## config.mk

```make
export PLATFORM = asap7
export DESIGN_NAME = membus_arbiter
export DESIGN_NICKNAME = d
export VERILOG_FILES = /design/src/rtl/membus_arb_pkg.sv /design/src/rtl/membus_arb_tracker.sv /design/src/rtl/membus_arbiter.sv
export SDC_FILE = /design/constraint.sdc
export NUM_CORES = 1
export LEC_CHECK = 0
export BUFFER_PORTS_ARGS = -buffer_cell BUFx2_ASAP7_75t_R
export CAP_MARGIN = 5
export CORE_AREA = 1 1 17.7 17.9
export CORNER = TC
export CTS_BUF_LIST = BUFx16f_ASAP7_75t_R
export CTS_CLUSTER_SIZE = 12
export DETAILED_ROUTE_END_ITERATION = 10
export DIE_AREA = 0 0 18.7 18.9
export PLACE_DENSITY = 0.63
export SYNTH_ARGS = -nofsm -noshare
export SYNTH_HDL_FRONTEND = slang
export SYNTH_SLANG_ARGS = --single-unit
```

## constraint.sdc

```tcl
# times in ps, capacitances in fF
create_clock -name clk -period 390 [get_ports clk]
set_input_delay 58.5 -clock clk [delete_from_list [all_inputs] [get_ports clk]]
set_output_delay 58.5 -clock clk [all_outputs]
set_load 1 [all_outputs]
```

## src/rtl/membus_arb_pkg.sv

```systemverilog
`default_nettype none
// +--------------------------------------------------------------------------+
// | Module      : membus_arb_pkg                                             |
// | Description : Shared types and helpers for the membus N:1 arbiter.       |
// |               Provides the master-id type for the default two-master     |
// |               build, the id-width helper and the cyclic find-first used  |
// |               for both round-robin and fixed-priority selection.         |
// | Revision    : 1.0 - initial release                                      |
// +--------------------------------------------------------------------------+
package membus_arb_pkg;

  // Upper bound on channels the find-first helper can scan.
  localparam int unsigned RR_MAX_MASTERS = 32;

  // Master id for the default NUM_MASTERS=2 build; parameterised builds
  // derive their own width through id_width().
  typedef logic [0:0] master_id_t;

  function automatic int unsigned id_width(input int unsigned n);
    return (n > 1) ? $clog2(n) : 1;
  endfunction

  // First asserted request at or after ptr, scanning cyclically over the
  // n low bits of req. With ptr=0 this is a plain lowest-index pick, which
  // is exactly fixed priority. Returns ptr when nothing is requested.
  function automatic int unsigned rr_find_first(
    input logic [RR_MAX_MASTERS-1:0] req,
    input int unsigned               ptr,
    input int unsigned               n
  );
    int unsigned idx;
    logic        found;
    rr_find_first = ptr;
    found         = 1'b0;
    for (int unsigned k = 0; k < RR_MAX_MASTERS; k++) begin
      if (!found && (k < n)) begin
        // ptr < n and k < n, so one conditional subtract gives the wrap.
        idx = ptr + k;
        if (idx >= n) idx = idx - n;
        if (req[idx[4:0]]) begin
          rr_find_first = idx;
          found         = 1'b1;
        end
      end
    end
  endfunction

endpackage
`default_nettype wire

```

## src/rtl/membus_arb_tracker.sv

```systemverilog
`default_nettype none
// +--------------------------------------------------------------------------+
// | Module      : membus_arb_tracker                                         |
// | Description : In-order outstanding-request tracker. Synchronous FIFO of  |
// |               master ids: one entry per accepted request, popped by each |
// |               slave response so the response can be routed back.        |
// | Ports       : clk, rst (sync, active-high); push/push_id enqueue;        |
// |               pop dequeues; full/empty status; head = oldest entry.      |
// | Revision    : 1.0 - initial release                                      |
// +--------------------------------------------------------------------------+
module membus_arb_tracker #(
  parameter int unsigned ID_W  = 1,
  parameter int unsigned DEPTH = 4
) (
  input  logic            clk,
  input  logic            rst,
  input  logic            push,
  input  logic [ID_W-1:0] push_id,
  input  logic            pop,
  output logic            full,
  output logic            empty,
  output logic [ID_W-1:0] head
);

  localparam int unsigned CNT_W = $clog2(DEPTH + 1);
  localparam int unsigned PTR_W = (DEPTH > 1) ? $clog2(DEPTH) : 1;
  localparam logic [PTR_W-1:0] LAST_PTR  = PTR_W'(DEPTH - 1);
  localparam logic [CNT_W-1:0] DEPTH_CNT = CNT_W'(DEPTH);

  logic [ID_W-1:0]  mem_q [DEPTH];
  logic [ID_W-1:0]  mem_d [DEPTH];
  logic [PTR_W-1:0] wr_ptr_q, wr_ptr_d;
  logic [PTR_W-1:0] rd_ptr_q, rd_ptr_d;
  logic [CNT_W-1:0] count_q, count_d;
  logic             do_push, do_pop;

  function automatic logic [PTR_W-1:0] next_ptr(input logic [PTR_W-1:0] p);
    return (p == LAST_PTR) ? '0 : p + 1'b1;
  endfunction

  assign full    = (count_q == DEPTH_CNT);
  assign empty   = (count_q == '0);
  assign head    = mem_q[rd_ptr_q];
  assign do_push = push && !full;
  assign do_pop  = pop && !empty;

  always_comb begin
    mem_d    = mem_q;
    wr_ptr_d = wr_ptr_q;
    rd_ptr_d = rd_ptr_q;
    count_d  = count_q;
    if (do_push) begin
      mem_d[wr_ptr_q] = push_id;
      wr_ptr_d        = next_ptr(wr_ptr_q);
    end
    if (do_pop) begin
      rd_ptr_d = next_ptr(rd_ptr_q);
    end
    case ({do_push, do_pop})
      2'b10:   count_d = count_q + 1'b1;
      2'b01:   count_d = count_q - 1'b1;
      default: count_d = count_q;
    endcase
  end

  always_ff @(posedge clk) begin
    if (rst) begin
      mem_q    <= '{default: '0};
      wr_ptr_q <= '0;
      rd_ptr_q <= '0;
      count_q  <= '0;
    end else begin
      mem_q    <= mem_d;
      wr_ptr_q <= wr_ptr_d;
      rd_ptr_q <= rd_ptr_d;
      count_q  <= count_d;
    end
  end

endmodule
`default_nettype wire

```

## src/rtl/membus_arbiter.sv

```systemverilog
`default_nettype none
// +--------------------------------------------------------------------------+
// | Module      : membus_arbiter                                             |
// | Description : N-master to 1-slave membus arbiter. Zero-latency request   |
// |               mux with round-robin or fixed-priority grant, grant hold   |
// |               while the slave stalls, and in-order response routing for  |
// |               up to MAX_OUTSTANDING requests in flight.                  |
// | Ports       : clk, rst (sync, active-high)                               |
// |               m_* : per-master request (flattened) and response          |
// |               s_* : single slave request and response                    |
// | Revision    : 1.0 - initial release                                      |
// +--------------------------------------------------------------------------+
module membus_arbiter
  import membus_arb_pkg::*;
#(
  parameter int unsigned NUM_MASTERS     = 2,
  parameter int unsigned ADDR_WIDTH      = 64,
  parameter int unsigned DATA_WIDTH      = 64,
  parameter int unsigned MAX_OUTSTANDING = 4,
  parameter bit          ROUND_ROBIN     = 1'b1
) (
  input  logic                                  clk,
  input  logic                                  rst,
  input  logic [NUM_MASTERS-1:0]                m_valid,
  output logic [NUM_MASTERS-1:0]                m_ready,
  input  logic [NUM_MASTERS*ADDR_WIDTH-1:0]     m_addr,
  input  logic [NUM_MASTERS-1:0]                m_wen,
  input  logic [NUM_MASTERS*DATA_WIDTH-1:0]     m_wdata,
  input  logic [NUM_MASTERS*(DATA_WIDTH/8)-1:0] m_wmask,
  output logic [NUM_MASTERS-1:0]                m_rvalid,
  output logic [DATA_WIDTH-1:0]                 m_rdata,
  output logic                                  s_valid,
  output logic [ADDR_WIDTH-1:0]                 s_addr,
  output logic                                  s_wen,
  output logic [DATA_WIDTH-1:0]                 s_wdata,
  output logic [DATA_WIDTH/8-1:0]               s_wmask,
  input  logic                                  s_ready,
  input  logic                                  s_rvalid,
  input  logic [DATA_WIDTH-1:0]                 s_rdata
);

  localparam int unsigned ID_W   = id_width(NUM_MASTERS);
  localparam int unsigned MASK_W = DATA_WIDTH / 8;

  typedef logic [ID_W-1:0] mid_t;
  localparam mid_t LAST_ID = mid_t'(NUM_MASTERS - 1);

  logic lock_q,    lock_d;
  mid_t lock_id_q, lock_id_d;
  mid_t rr_ptr_q,  rr_ptr_d;

  mid_t gnt, rr_pick, fp_pick, head;
  logic full, empty, accept, stall;

  assign rr_pick = mid_t'(rr_find_first(RR_MAX_MASTERS'(m_valid), 32'(rr_ptr_q), NUM_MASTERS));
  assign fp_pick = mid_t'(rr_find_first(RR_MAX_MASTERS'(m_valid), 32'd0, NUM_MASTERS));

  // A stalled grant is pinned so the slave sees stable request fields.
  always_comb begin
    gnt = fp_pick;
    if (lock_q)           gnt = lock_id_q;
    else if (ROUND_ROBIN) gnt = rr_pick;
  end

  // A full tracker blocks the request outright; a same-cycle pop does not
  // unblock it because full is a registered status.
  assign s_valid = !rst && (|m_valid) && !full;
  assign s_addr  = m_addr [gnt*ADDR_WIDTH +: ADDR_WIDTH];
  assign s_wen   = m_wen  [gnt];
  assign s_wdata = m_wdata[gnt*DATA_WIDTH +: DATA_WIDTH];
  assign s_wmask = m_wmask[gnt*MASK_W     +: MASK_W];

  assign accept = s_valid && s_ready;
  assign stall  = s_valid && !s_ready;

  always_comb begin
    m_ready = '0;
    if (!rst && s_ready && !full) m_ready[gnt] = 1'b1;
  end

  always_comb begin
    lock_d    = lock_q;
    lock_id_d = lock_id_q;
    rr_ptr_d  = rr_ptr_q;
    if (accept) begin
      lock_d = 1'b0;
      if (ROUND_ROBIN) rr_ptr_d = (gnt == LAST_ID) ? '0 : gnt + 1'b1;
    end else if (stall) begin
      lock_d    = 1'b1;
      lock_id_d = gnt;
    end
  end

  always_ff @(posedge clk) begin
    if (rst) begin
      lock_q    <= 1'b0;
      lock_id_q <= '0;
      rr_ptr_q  <= '0;
    end else begin
      lock_q    <= lock_d;
      lock_id_q <= lock_id_d;
      rr_ptr_q  <= rr_ptr_d;
    end
  end

  membus_arb_tracker #(
    .ID_W  (ID_W),
    .DEPTH (MAX_OUTSTANDING)
  ) u_tracker (
    .clk     (clk),
    .rst     (rst),
    .push    (accept),
    .push_id (gnt),
    .pop     (s_rvalid),
    .full    (full),
    .empty   (empty),
    .head    (head)
  );

  // Responses return in order, so the tracker head names the owner.
  // A response with nothing outstanding is dropped.
  always_comb begin
    m_rvalid = '0;
    if (!rst && s_rvalid && !empty) m_rvalid[head] = 1'b1;
  end
  assign m_rdata = s_rdata;

`ifndef SYNTHESIS
  always @(posedge clk) begin
    if (!rst) begin
      assert (!(s_rvalid && empty))
        else $warning("membus_arbiter: response with no request outstanding was dropped");
      assert (!(lock_q && !m_valid[lock_id_q]))
        else $warning("membus_arbiter: locked master withdrew m_valid before m_ready");
    end
  end
`endif

endmodule
`default_nettype wire

```

# Word-level counts from Yosys, hierarchy flattened

Cells that the tools add are included.

Register bits after elaboration: 14
Bits of input ports: 344
Output and inout bits: 206
Word-level logic and storage cells: 92

$add $sub $neg: 8
Magnitude comparators: 11
Equal/unequal tests: 5
Shift operators: 3
Muxes and demuxes: 30
Bitwise operators: 3
Reductions and logical operators: 22

Operators with widths:

| cell                | number |
|---|---|
| $shiftx 128x8->64   | 2 |
| $shiftx 16x5->8     | 1 |
| $mux 1              | 15 |
| $mux 5              | 3 |
| $logic_and 1x1->1   | 13 |
| $lt 5x6->1 const B  | 2 |
| $bmux 1 s5          | 2 |
| $mux 2              | 4 |
| $eq 2x2->1 const B  | 3 |
| $ge 3x3->1 const B  | 2 |
| $not 2->3           | 2 |
| $pmux 3 s2          | 1 |
| $add 2x1->2 const B | 2 |
| $bwmux 4            | 1 |
| $logic_not 1->1     | 4 |
| $lt 1x2->1 const B  | 2 |
| $reduce_or 2->1     | 2 |
| $add 3x1->3 const B | 1 |
| $eq 3x3->1 const B  | 1 |
| $logic_not 3->1     | 1 |
| $lt 3x1->1 const B  | 1 |
| $sub 1x2->3 const B | 1 |
| $sub 2x2->3 const B | 1 |
| $sub 3x1->3 const B | 1 |
| other kinds (12)    | 14 |

# Depth between registers and ports, before layout

Gate-level depths: netlist (run 1).

Depth after elaboration: 16
Gate-level depth with buffers: 6
Mapped depth without buffers: 4

# Modules after synthesis

Synthesis (run 1) repeated with hierarchy kept, for this count alone.

Cells, all modules: 503
Area, all modules: 53.217 µm²

Modules (own cells, without submodules):

| module             | instances | cells an instance | area each (µm²) | seq. area each (µm²) |
|---|---|---|---|---|
| membus_arbiter     | 1         | 429               | 44.061          | 0.875 |
| membus_arb_tracker | 1         | 74                | 9.156           | 3.208 |

# Least setup slack after synthesis (run 1)

OpenSTA, ideal clock, no wires.

Path type: reg-to-output
Start point: reg lock_q
End point: out s_addr[0]
Arrival time: 208.4 ps
Required time: 331.5 ps
Setup slack: 123.1 ps
Cell stages (with the launch flop): 7
Path buffers: 2
Path through: DFFHQNx1 > INVx3 > NAND2x2 > BUFx2 > BUFx2 > OA211x2 > AO21x2

Longest elaborated chain between the ends: 2

Ends and longest elaborated chain:

| item                     | RTL line              | source |
|---|---|---|
| start: declaration       | membus_arbiter.sv:48  | `logic lock_q, lock_d;` |
| start signal: assignment | membus_arbiter.sv:100 | `lock_q <= lock_d;` |
| $mux 1                   | membus_arbiter.sv:61  | `if (lock_q) gnt = lock_id_q;` |
| $shiftx 128x8->64        | membus_arbiter.sv:68  | `assign s_addr = m_addr [gnt*ADDR_WIDTH +: ADDR_WIDTH];` |
| end: declaration         | membus_arbiter.sv:33  | `output logic [ADDR_WIDTH-1:0] s_addr,` |

No other way between the ends.

# Final worst setup path (run 1)

Start point: reg lock_q
End point: out s_wdata[50]

Longest elaborated chain between the ends: 2

Ends and longest elaborated chain:

| item              | RTL line             | source |
|---|---|---|
| $mux 1            | membus_arbiter.sv:61 |  |
| $shiftx 128x8->64 | membus_arbiter.sv:70 | `assign s_wdata = m_wdata[gnt*DATA_WIDTH +: DATA_WIDTH];` |
| end: declaration  | membus_arbiter.sv:35 | `output logic [DATA_WIDTH-1:0] s_wdata,` |

No other way between the ends.

==> impl_metrics.env, run 1 <==
export IMPL_outcome="complete, but fails checks"
export IMPL_violations="max-slew violations, negative setup slack"
export IMPL_preCtsSetupSlack_ps=45.3
export IMPL_h_tree_depth=1
export IMPL_syn2layout_area_growth_pct=48.3
export IMPL_nNetsFinal=1145
export IMPL_die_height_um=18.9
export IMPL_cts_root_buf="BUFx16f"
export IMPL_multiInputGateArea_sq_um=36.4
export IMPL_wl_um=2280
export IMPL_routabilityCongestion=0.585
export IMPL_diodes=0
export IMPL_clk_latency_ps=36
export IMPL_clockBufferDepth=2
export IMPL_synthCells=496
export IMPL_slew_viol_final=156
export IMPL_clock_sinks=14
export IMPL_rr_startpoint="lock_q"
export IMPL_via_count=6603
export IMPL_powerDensity_nw_per_um2=5700
export IMPL_rsz0062_at_grt="no"
export IMPL_finalCritPeriodShare=1.27
export IMPL_hold_path_class="in -> reg"
export IMPL_synth_compound_area_frac=0.621
export IMPL_yosys_top_cells_count="OA211x2 (142), AO21x2 (100), BUFx2 (100)"
export IMPL_io_buffers=421
export IMPL_netlist_area_leader_share=0.315
export IMPL_placed_cell_area_sq_um=76.9
export IMPL_fin_area_sq_um=78.0
export IMPL_synth_area_top_cells="OA211x2 (32%), AO21x2 (19%), BUFx2 (14%), DFFHQNx1 (7.8%), AO21x1 (7.0%)"
export IMPL_netlist_area_sq_um=52.6
export IMPL_timing_fmax_mhz=2020
export IMPL_holdPathStages=3
export IMPL_ant_nets=0
export IMPL_grt_max_degree=141
export IMPL_ir_drop_mv=2.09
export IMPL_cp_max_fo=138
export IMPL_grt_pass1_vias=5935
export IMPL_worst_slew_pin_slew_ps=445
export IMPL_ys_seq_area_frac=0.0776
export IMPL_avgViaCountPerCell=7.15
export IMPL_synth_comb_area_leader="compound AO/OA/AOI/OAI gates"
export IMPL_overflow=0
export IMPL_slew_headroom=-0.389
export IMPL_grt_usage=0.0698
export IMPL_first_pass_iters=4
export IMPL_regArea_sq_um=4.08
export IMPL_fin_util=0.280
export IMPL_io_pins=550
export IMPL_synth_xor_area_frac=0.00915
export IMPL_cts_tree="done"
export IMPL_drt_initial_drc_count=241
export IMPL_synth_nets=840
export IMPL_r2r_slack_ps=123
export IMPL_synthFlopType="DFFHQNx1"
export IMPL_postCtsSetupRepairBufs=0
export IMPL_core_area_sq_um=278
export IMPL_dpl_hpwl_um=1780
export IMPL_die_w_um=18.7
export IMPL_yosys_warnings=1
export IMPL_syn_area_per_cell_sq_um=0.106
export IMPL_r2r_end="u_tracker.mem_q[1]"
export IMPL_fin_ws_ps=-104
export IMPL_critPathKind="reg -> out"
export IMPL_synthSimpleGateAreaFrac=0.0602
export IMPL_p_leak_nw=71.8
export IMPL_skew_ps=1.20
export IMPL_synth_seq_cells=14
export IMPL_synthArstFlopShare=0
export IMPL_maxCapViolCount=0
export IMPL_numCtsBuffers=3
export IMPL_startpoint_type="flip-flop"
export IMPL_hold_path_endpoint="lock_id_q"
export IMPL_critPathArrivalTime_ps=435
export IMPL_path_clk_slew_ps=9
export IMPL_setup_viol_count_final=111
export IMPL_grt_pass1_wl_um=3220
export IMPL_die_area_sq_um=353
export IMPL_start_util=0.189
export IMPL_rows=62
export IMPL_wl_per_cell_um=2.46
export IMPL_nFillCells=1296
export IMPL_drive_gt1_frac=0.874
export IMPL_hold_violations=0
export IMPL_power_total_mw=0.445
export IMPL_period_needed_ps=494
export IMPL_drc=0
export IMPL_reg2reg_depth=5
export IMPL_yosysMostFrequentCell="OA211x2"
export IMPL_cp_end_kind="primary output"
export IMPL_worstHoldStart="rst"
export IMPL_critPathRequiredTime_ps=332
export IMPL_synthAdderAreaFrac=0.00250
export IMPL_synth_distinct_cells=29
export IMPL_yosys_area_top_type="OA211x2"
through the flow:
step | hold WS, ps | instances | TNS [ps]
floorplan | 68.7 | 496 | 0
global placement | 70.7 | 920 | 0
detailed placement | 72.1 | 920 | 0
CTS | 60.6 | 924 | 0
global route | 61.8 | 924 | 0
finish | 60.7 | 924 | -9566
logic make-up (layout without fill, tap and decap cells):
family / count (synthesis) / in the layout
adders and majority gates: 1 / 1
xor gates and xnor gates: 3 / 3
and+or+nand+nor: 31 / 31
AOI/OAI and AO/OA: 304 / 304
DFF: 14 / 14
buffers and inverters: 143 / 447
worst max-delay path by stage:
stage                          start     endpoint  slack (ps)  cells past startpoint
final                         lock_q  s_wdata[50]        -104                      6
after global routing          lock_q   s_wdata[2]           2                      6
after CTS                   rr_ptr_q   s_wdata[2]          23                      6
after detailed placement  m_valid[0]   s_wdata[2]          45                      7
after global placement    m_valid[0]   s_wmask[1]          48                      7
after floorplan               lock_q    s_addr[0]         123                      6
placed cells by master (no fill, tap or decap), types with 5 or more instances in the layout:
cell	netlist	final
AO21x1	42	42
NAND2x1	5	5
OA211x2	142	142
AO21x2	100	100
OA21x2	12	12
DFFHQNx1	14	14
BUFx2	100	421
INVx1	14	14
metal layers:
layer	wire length, um	vias to the layer above	global-route usage
M6	65	10	0.0222
M4	456	241	0.0478
M5	195	78	0.0329
M2	726	3188	0.146
M7	1	-	0
M1	-	2424	-
M3	832	662	0.110
flip-flops by register name, indices dropped and copies added, names as in the netlist:
name                flops
rr_ptr_q                1
lock_q                  1
lock_id_q               1
u_tracker.wr_ptr_q      2
u_tracker.mem_q         4
u_tracker.count_q       3
u_tracker.rd_ptr_q      2
critical path, cell delays in order (launching register included):
cell,delay (ps)
DFFHQNx1,54
INVx3,17
NAND2x2,15
BUFx12f,27
OA211x2,118
AO21x1,29
BUFx2,23
layout make-up:
cell class              instances  area share
clock buffers                   3      0.0123
clock inverters                 1    0.000748
inverters                      16     0.00953
multi-input cells             339       0.467
flip-flops and latches         14      0.0523
well taps                     124      0.0464
repair buffers                427       0.411
where the power goes:
group	total, mW	internal [mW]	switching (mW)
combinational	0.322	0.194	0.127
sequential	0.0497	0.0467	0.00295
clock	0.0735	0.0538	0.0197
total	0.445	0.295	0.150
what timing repair did:
item / in CTS / in global routing
setup endpoints to repair: 0 / 1
gates resized for setup: 0 / 3
hold buffers: 0 / 0
(Power assumes the default switching activity.)
==> run 2: changes to the inputs <==
- CORE_AREA: 1 1 17.7 17.9 -> 1 1 18.1 18.3
- DIE_AREA: 0 0 18.7 18.9 -> 0 0 19.1 19.3
- PLACE_DENSITY: 0.63 -> 0.62
- clock period: 390 -> 565 ps (I/O delays scaled with it)
==> impl_metrics.env, run 2 (synthesis results as in run 1) <==
export IMPL_outcome="complete, but fails checks"
export IMPL_violations="max-slew violations"
export IMPL_finalSetupTns_ps=0
export IMPL_skew_ps=0.810
export IMPL_regMostFlops="u_tracker.mem_q"
export IMPL_grt_usage=0.0688
export IMPL_clock_sinks=14
export IMPL_dpl_hpwl_um=1870
export IMPL_die_area_sq_um=369
export IMPL_ir_drop_mv=1.40
export IMPL_ant_nets=0
export IMPL_rr_startpoint="lock_q"
export IMPL_grt_max_degree=141
export IMPL_power_total_mw=0.302
export IMPL_cts_tree="done"
export IMPL_cp_end_kind="primary output"
export IMPL_clockBufferDepth=2
export IMPL_first_pass_iters=4
export IMPL_cts_root_buf="BUFx16f"
export IMPL_worst_slew_pin_slew_ps=408
export IMPL_path_buf_inv=3
export IMPL_io_pins=550
export IMPL_worstPathCellList="INVx3 > BUFx6f > OA211x2 > AO21x2 > BUFx2"
export IMPL_h_tree_depth=1
export IMPL_rows=63
export IMPL_critPathKind="reg -> out"
export IMPL_cp_slowest_cell="OA211x2"
export IMPL_cpLargestDelayFamily="compound AO/OA/AOI/OAI gates"
export IMPL_die_w_um=19.1
export IMPL_holdWs_ps=72.4
export IMPL_grt_pass1_vias=6031
export IMPL_drt_initial_drc_count=155
export IMPL_avgViaCountPerCell=7.07
export IMPL_routabilityCongestion=0.631
export IMPL_grt_pass1_wl_um=3310
export IMPL_largestRegisters="u_tracker.mem_q x4, u_tracker.count_q x3"
export IMPL_overflow=0
export IMPL_largest_reg_flops=4
export IMPL_critPathRequiredTime_ps=480
export IMPL_postCtsSetupRepairBufs=0
export IMPL_setup_viol_count_final=0
export IMPL_hold_path_class="reg -> reg"
export IMPL_io_buffers=421
export IMPL_worstHoldStart="rr_ptr_q"
export IMPL_powerDensity_nw_per_um2=3900
export IMPL_wl_um=2330
export IMPL_maxCapViolCount=0
export IMPL_numCtsBuffers=3
export IMPL_slew_headroom=-0.275
export IMPL_diodes=0
export IMPL_slew_viol_final=75
export IMPL_finalCritPeriodShare=0.862
export IMPL_hold_violations=0
export IMPL_timing_fmax_mhz=2050
export IMPL_cp_max_fo=140
export IMPL_path_clk_slew_ps=9
export IMPL_nNetsFinal=1146
export IMPL_cts_resized=0
export IMPL_startpoint_type="flip-flop"
export IMPL_clk_latency_ps=35
export IMPL_rsz0062_at_grt="no"
export IMPL_wl_per_cell_um=2.51
export IMPL_fin_area_sq_um=77.6
export IMPL_start_util=0.181
export IMPL_dp_cells=923
export IMPL_postCtsHoldBufs=0
export IMPL_die_height_um=19.3
export IMPL_p_leak_nw=70.8
export IMPL_period_needed_ps=487
export IMPL_drc=0
export IMPL_placed_cell_area_sq_um=76.6
export IMPL_critPathArrivalTime_ps=402
export IMPL_via_count=6550
export IMPL_instances_no_fill=927
export IMPL_syn2layout_area_growth_pct=47.6
export IMPL_final_common_cell="BUFx2"
export IMPL_critPathLaunch="lock_q"
export IMPL_slowest_delay_ps=85
export IMPL_final_cell_mix="BUFx2 (421), OA211x2 (142), AO21x2 (100), AO21x1 (42)"
export IMPL_core_area_sq_um=290
export IMPL_drive_gt1_frac=0.874
run 2: path summary, 6_finish.rpt:
path                             end  cells after the start  slack, ps
hold / removal              rr_ptr_q                      2         72
hold reg to reg             rr_ptr_q                      2         72
setup reg to reg  u_tracker.mem_q[3]                      5        308
setup / recovery          s_wdata[5]                      5         78
run 2: final cells by class:
class,count,area [sq um]
multi-input combinational,339,36.4
fill,1279,213
timing repair buffer,428,31.7
clock inverter,1,0.0583
tap,126,3.67
sequential,14,4.08
inverter,16,0.744
clock buffer,3,0.962
run 2: where the power goes:
group          switching (mW)  internal [mW]  leakage, nW
Clock                  0.0137         0.0371         1.59
Sequential            0.00203         0.0322         3.11
Combinational          0.0865          0.131         66.1
Total                   0.102          0.200         70.8
run 2: routing by layer:
metal / up-vias / GRT usage / routed length, um
M1: 2426 / - / -
M2: 3110 / 0.140 / 743
M3: 671 / 0.109 / 837
M4: 263 / 0.0503 / 450
M5: 76 / 0.0318 / 234
M6: 4 / 0.0197 / 61
M7: - / 0 / 0
run 2: tightest hold or removal path: cells and delay by family (launching register included):
family / cells / cell delay [ps]
flops: 1 / 53
compound gates: 1 / 18
simple gates: 1 / 13
run 2: stage by stage:
step | utilization | setup WS (ps)
2_1_floorplan | - | 253
3_3_place_gp | 0.264 | 142
3_5_place_dp | 0.264 | 137
4_1_cts | 0.267 | 136
5_1_grt | 0.267 | 110
6_report | 0.267 | 77.8
==> run 3: changes to the inputs <==
- ABC_AREA: default -> 1
- PLACE_DENSITY: 0.62 -> 0.59
==> impl_metrics.env, run 3 <==
export IMPL_via_count=5552
export IMPL_slew_headroom=-0.573
export IMPL_finalSetupTns_ps=-40.2
export IMPL_drive_gt1_frac=0.836
export IMPL_pwr_share_clk=0.161
export IMPL_timing_fmax_mhz=1760
export IMPL_synthAdderAreaFrac=0
export IMPL_clk_latency_ps=35
export IMPL_regMostFlops="u_tracker.mem_q"
export IMPL_synth_distinct_cells=23
export IMPL_synthFlopType="DFFHQNx1"
export IMPL_r2r_end="u_tracker.count_q[1]"
export IMPL_diodes=0
export IMPL_io_pins=550
export IMPL_clockBufferDepth=2
export IMPL_cts_resized=0
export IMPL_fin_area_sq_um=73.0
export IMPL_critPathRequiredTime_ps=480
export IMPL_ant_nets=0
export IMPL_period_needed_ps=570
export IMPL_placed_cell_area_sq_um=72.1
export IMPL_largest_reg_flops=4
export IMPL_drt_initial_drc_count=59
export IMPL_synth_nets=811
export IMPL_setup_viol_count_final=19
export IMPL_fin_util=0.252
export IMPL_wl_per_cell_um=2.25
export IMPL_yosysMostFrequentCell="AND2x2"
export IMPL_power_total_mw=0.303
export IMPL_cp_max_fo=141
export IMPL_synthCells=467
export IMPL_violations="max-slew violations, negative setup slack"
export IMPL_p_leak_nw=64.0
export IMPL_fin_ws_ps=-4.75
export IMPL_worst_slew_pin_slew_ps=503
export IMPL_cts_root_buf="BUFx16f"
export IMPL_worstHoldStart="rr_ptr_q"
export IMPL_p_int_mw=0.203
export IMPL_preCtsSetupSlack_ps=154
export IMPL_holdWs_ps=65.6
export IMPL_first_pass_iters=4
export IMPL_reg2reg_depth=6
export IMPL_synth_seq_cells=14
export IMPL_numCtsBuffers=3
export IMPL_yosys_warnings=1
export IMPL_clock_sinks=14
export IMPL_postCtsSetupRepairBufs=0
export IMPL_die_height_um=19.3
export IMPL_final_cell_mix="BUFx2 (421), AND2x2 (142), AO21x2 (90), AO21x1 (54), INVx1 (16)"
export IMPL_yosys_area_top_type="AND2x2"
export IMPL_synth_area_top_cells="AND2x2 (27%), AO21x2 (20%), BUFx2 (12%), AO21x1 (10%), DFFHQNx1 (9.0%)"
export IMPL_start_util=0.156
export IMPL_hold_path_class="reg -> reg"
export IMPL_netlist_area_leader_share=0.275
export IMPL_startpoint_type="primary input"
export IMPL_maxCapViolCount=0
export IMPL_h_tree_depth=1
export IMPL_holdPathStages=2
export IMPL_instances_no_fill=927
export IMPL_synth_comb_area_leader="compound AO/OA/AOI/OAI gates"
export IMPL_syn2layout_area_growth_pct=61.5
export IMPL_wl_um=2090
export IMPL_finalCritPeriodShare=1.01
export IMPL_avgViaCountPerCell=5.99
export IMPL_grt_pass1_wl_um=2950
export IMPL_synth_compound_area_frac=0.372
export IMPL_hold_path_endpoint="rr_ptr_q"
export IMPL_netlist_area_sq_um=45.2
export IMPL_largestRegisters="u_tracker.mem_q x4, u_tracker.count_q x3"
export IMPL_swShare=0.329
export IMPL_drc=0
export IMPL_core_area_sq_um=290
export IMPL_dpl_hpwl_um=1830
export IMPL_overflow=0
export IMPL_ir_drop_mv=1.38
export IMPL_synthArstFlopShare=0
export IMPL_rows=63
export IMPL_pwr_share_comb=0.719
export IMPL_grt_pass1_vias=5405
export IMPL_die_area_sq_um=369
export IMPL_critPathKind="in -> out"
export IMPL_r2r_slack_ps=323
export IMPL_final_common_cell="BUFx2"
export IMPL_die_w_um=19.1
export IMPL_grt_max_degree=142
export IMPL_synth_xor_area_frac=0.00355
export IMPL_ys_seq_area_frac=0.0903
export IMPL_nNetsFinal=1147
export IMPL_slew_viol_final=98
export IMPL_io_buffers=421
export IMPL_cts_tree="done"
export IMPL_postCtsHoldBufs=0
export IMPL_critPathArrivalTime_ps=485
export IMPL_syn_area_per_cell_sq_um=0.0968
export IMPL_rsz0062_at_grt="no"
export IMPL_yosys_top_cells_count="AND2x2 (142), AO21x2 (90), BUFx2 (73)"
export IMPL_power_switching_mw=0.0998
export IMPL_skew_ps=1.17
export IMPL_hold_violations=0
export IMPL_dp_cells=924
export IMPL_path_clk_slew_ps=8
export IMPL_outcome="complete, but fails checks"
export IMPL_grt_usage=0.0630
export IMPL_powerDensity_nw_per_um2=4150
export IMPL_seqPwrFrac=0.120
export IMPL_cp_end_kind="primary output"
export IMPL_synthSimpleGateAreaFrac=0.335
export IMPL_rr_startpoint="u_tracker.count_q[2]"
export IMPL_routabilityCongestion=0.617
## run 3: changes by cell type after synthesis, sizes merged, moves of 2 or more
cell / change
AND2: +138
OA211: -142
INV: +2
AO21: +2
OAI21: +9
AOI21: +6
XNOR2: -3
AO32: -4
OR2: -2
OA21: -7
NOR2: +9
BUF: -32
## run 3: worst max path at each step
stage / from / to / slack (ps) / cells after the start
global placement: m_valid[0] / s_wmask[3] / 160 / 8
detailed placement: m_valid[0] / s_addr[9] / 154 / 8
floorplan: m_valid[0] / s_addr[10] / 241 / 7
CTS: m_valid[0] / s_addr[9] / 154 / 8
finish: m_valid[0] / s_addr[40] / -5 / 8
global route: m_valid[0] / s_wdata[7] / 109 / 8
## run 3: layer usage
layer | wire length, um | global-route usage
M7 | 0 | 0
M2 | 661 | 0.120
M5 | 220 | 0.0279
M4 | 441 | 0.0559
M3 | 713 | 0.102
M6 | 49 | 0.0156
## run 3: worst max-delay path: stages
cell     delay, ps
BUFx2           17
INVx1           11
OA21x2          23
AOI21x1         18
BUFx10          36
AND2x2          87
AO21x2          30
BUFx2           21
## run 3: cell families after synthesis
logic type,after synthesis
AO/OA/AOI/OAI,169
AND/OR/NAND/NOR,170
buffers and inverters,113
XOR/XNOR,1
flip-flops,14
## run 3: power groups by stage
stage | Clock, mW | Combinational [mW] | Sequential, mW
after floorplan | 0 | 0.143 | 0.0367
after global placement | 0 | 0.215 | 0.0369
after detailed placement | 0 | 0.215 | 0.0369
after CTS | 0.0492 | 0.216 | 0.0364
after global routing | 0.0507 | 0.225 | 0.0365
final | 0.0487 | 0.218 | 0.0364
## run 3: cell type report
cell class | instances | area, sq um
Clock buffer | 3 | 0.962
Fill cell | 1299 | 217
Inverter | 18 | 0.889
Multi-Input combinational cell | 340 | 32.1
Sequential cell | 14 | 4.08
Tap cell | 126 | 3.67
Timing Repair Buffer | 426 | 31.3
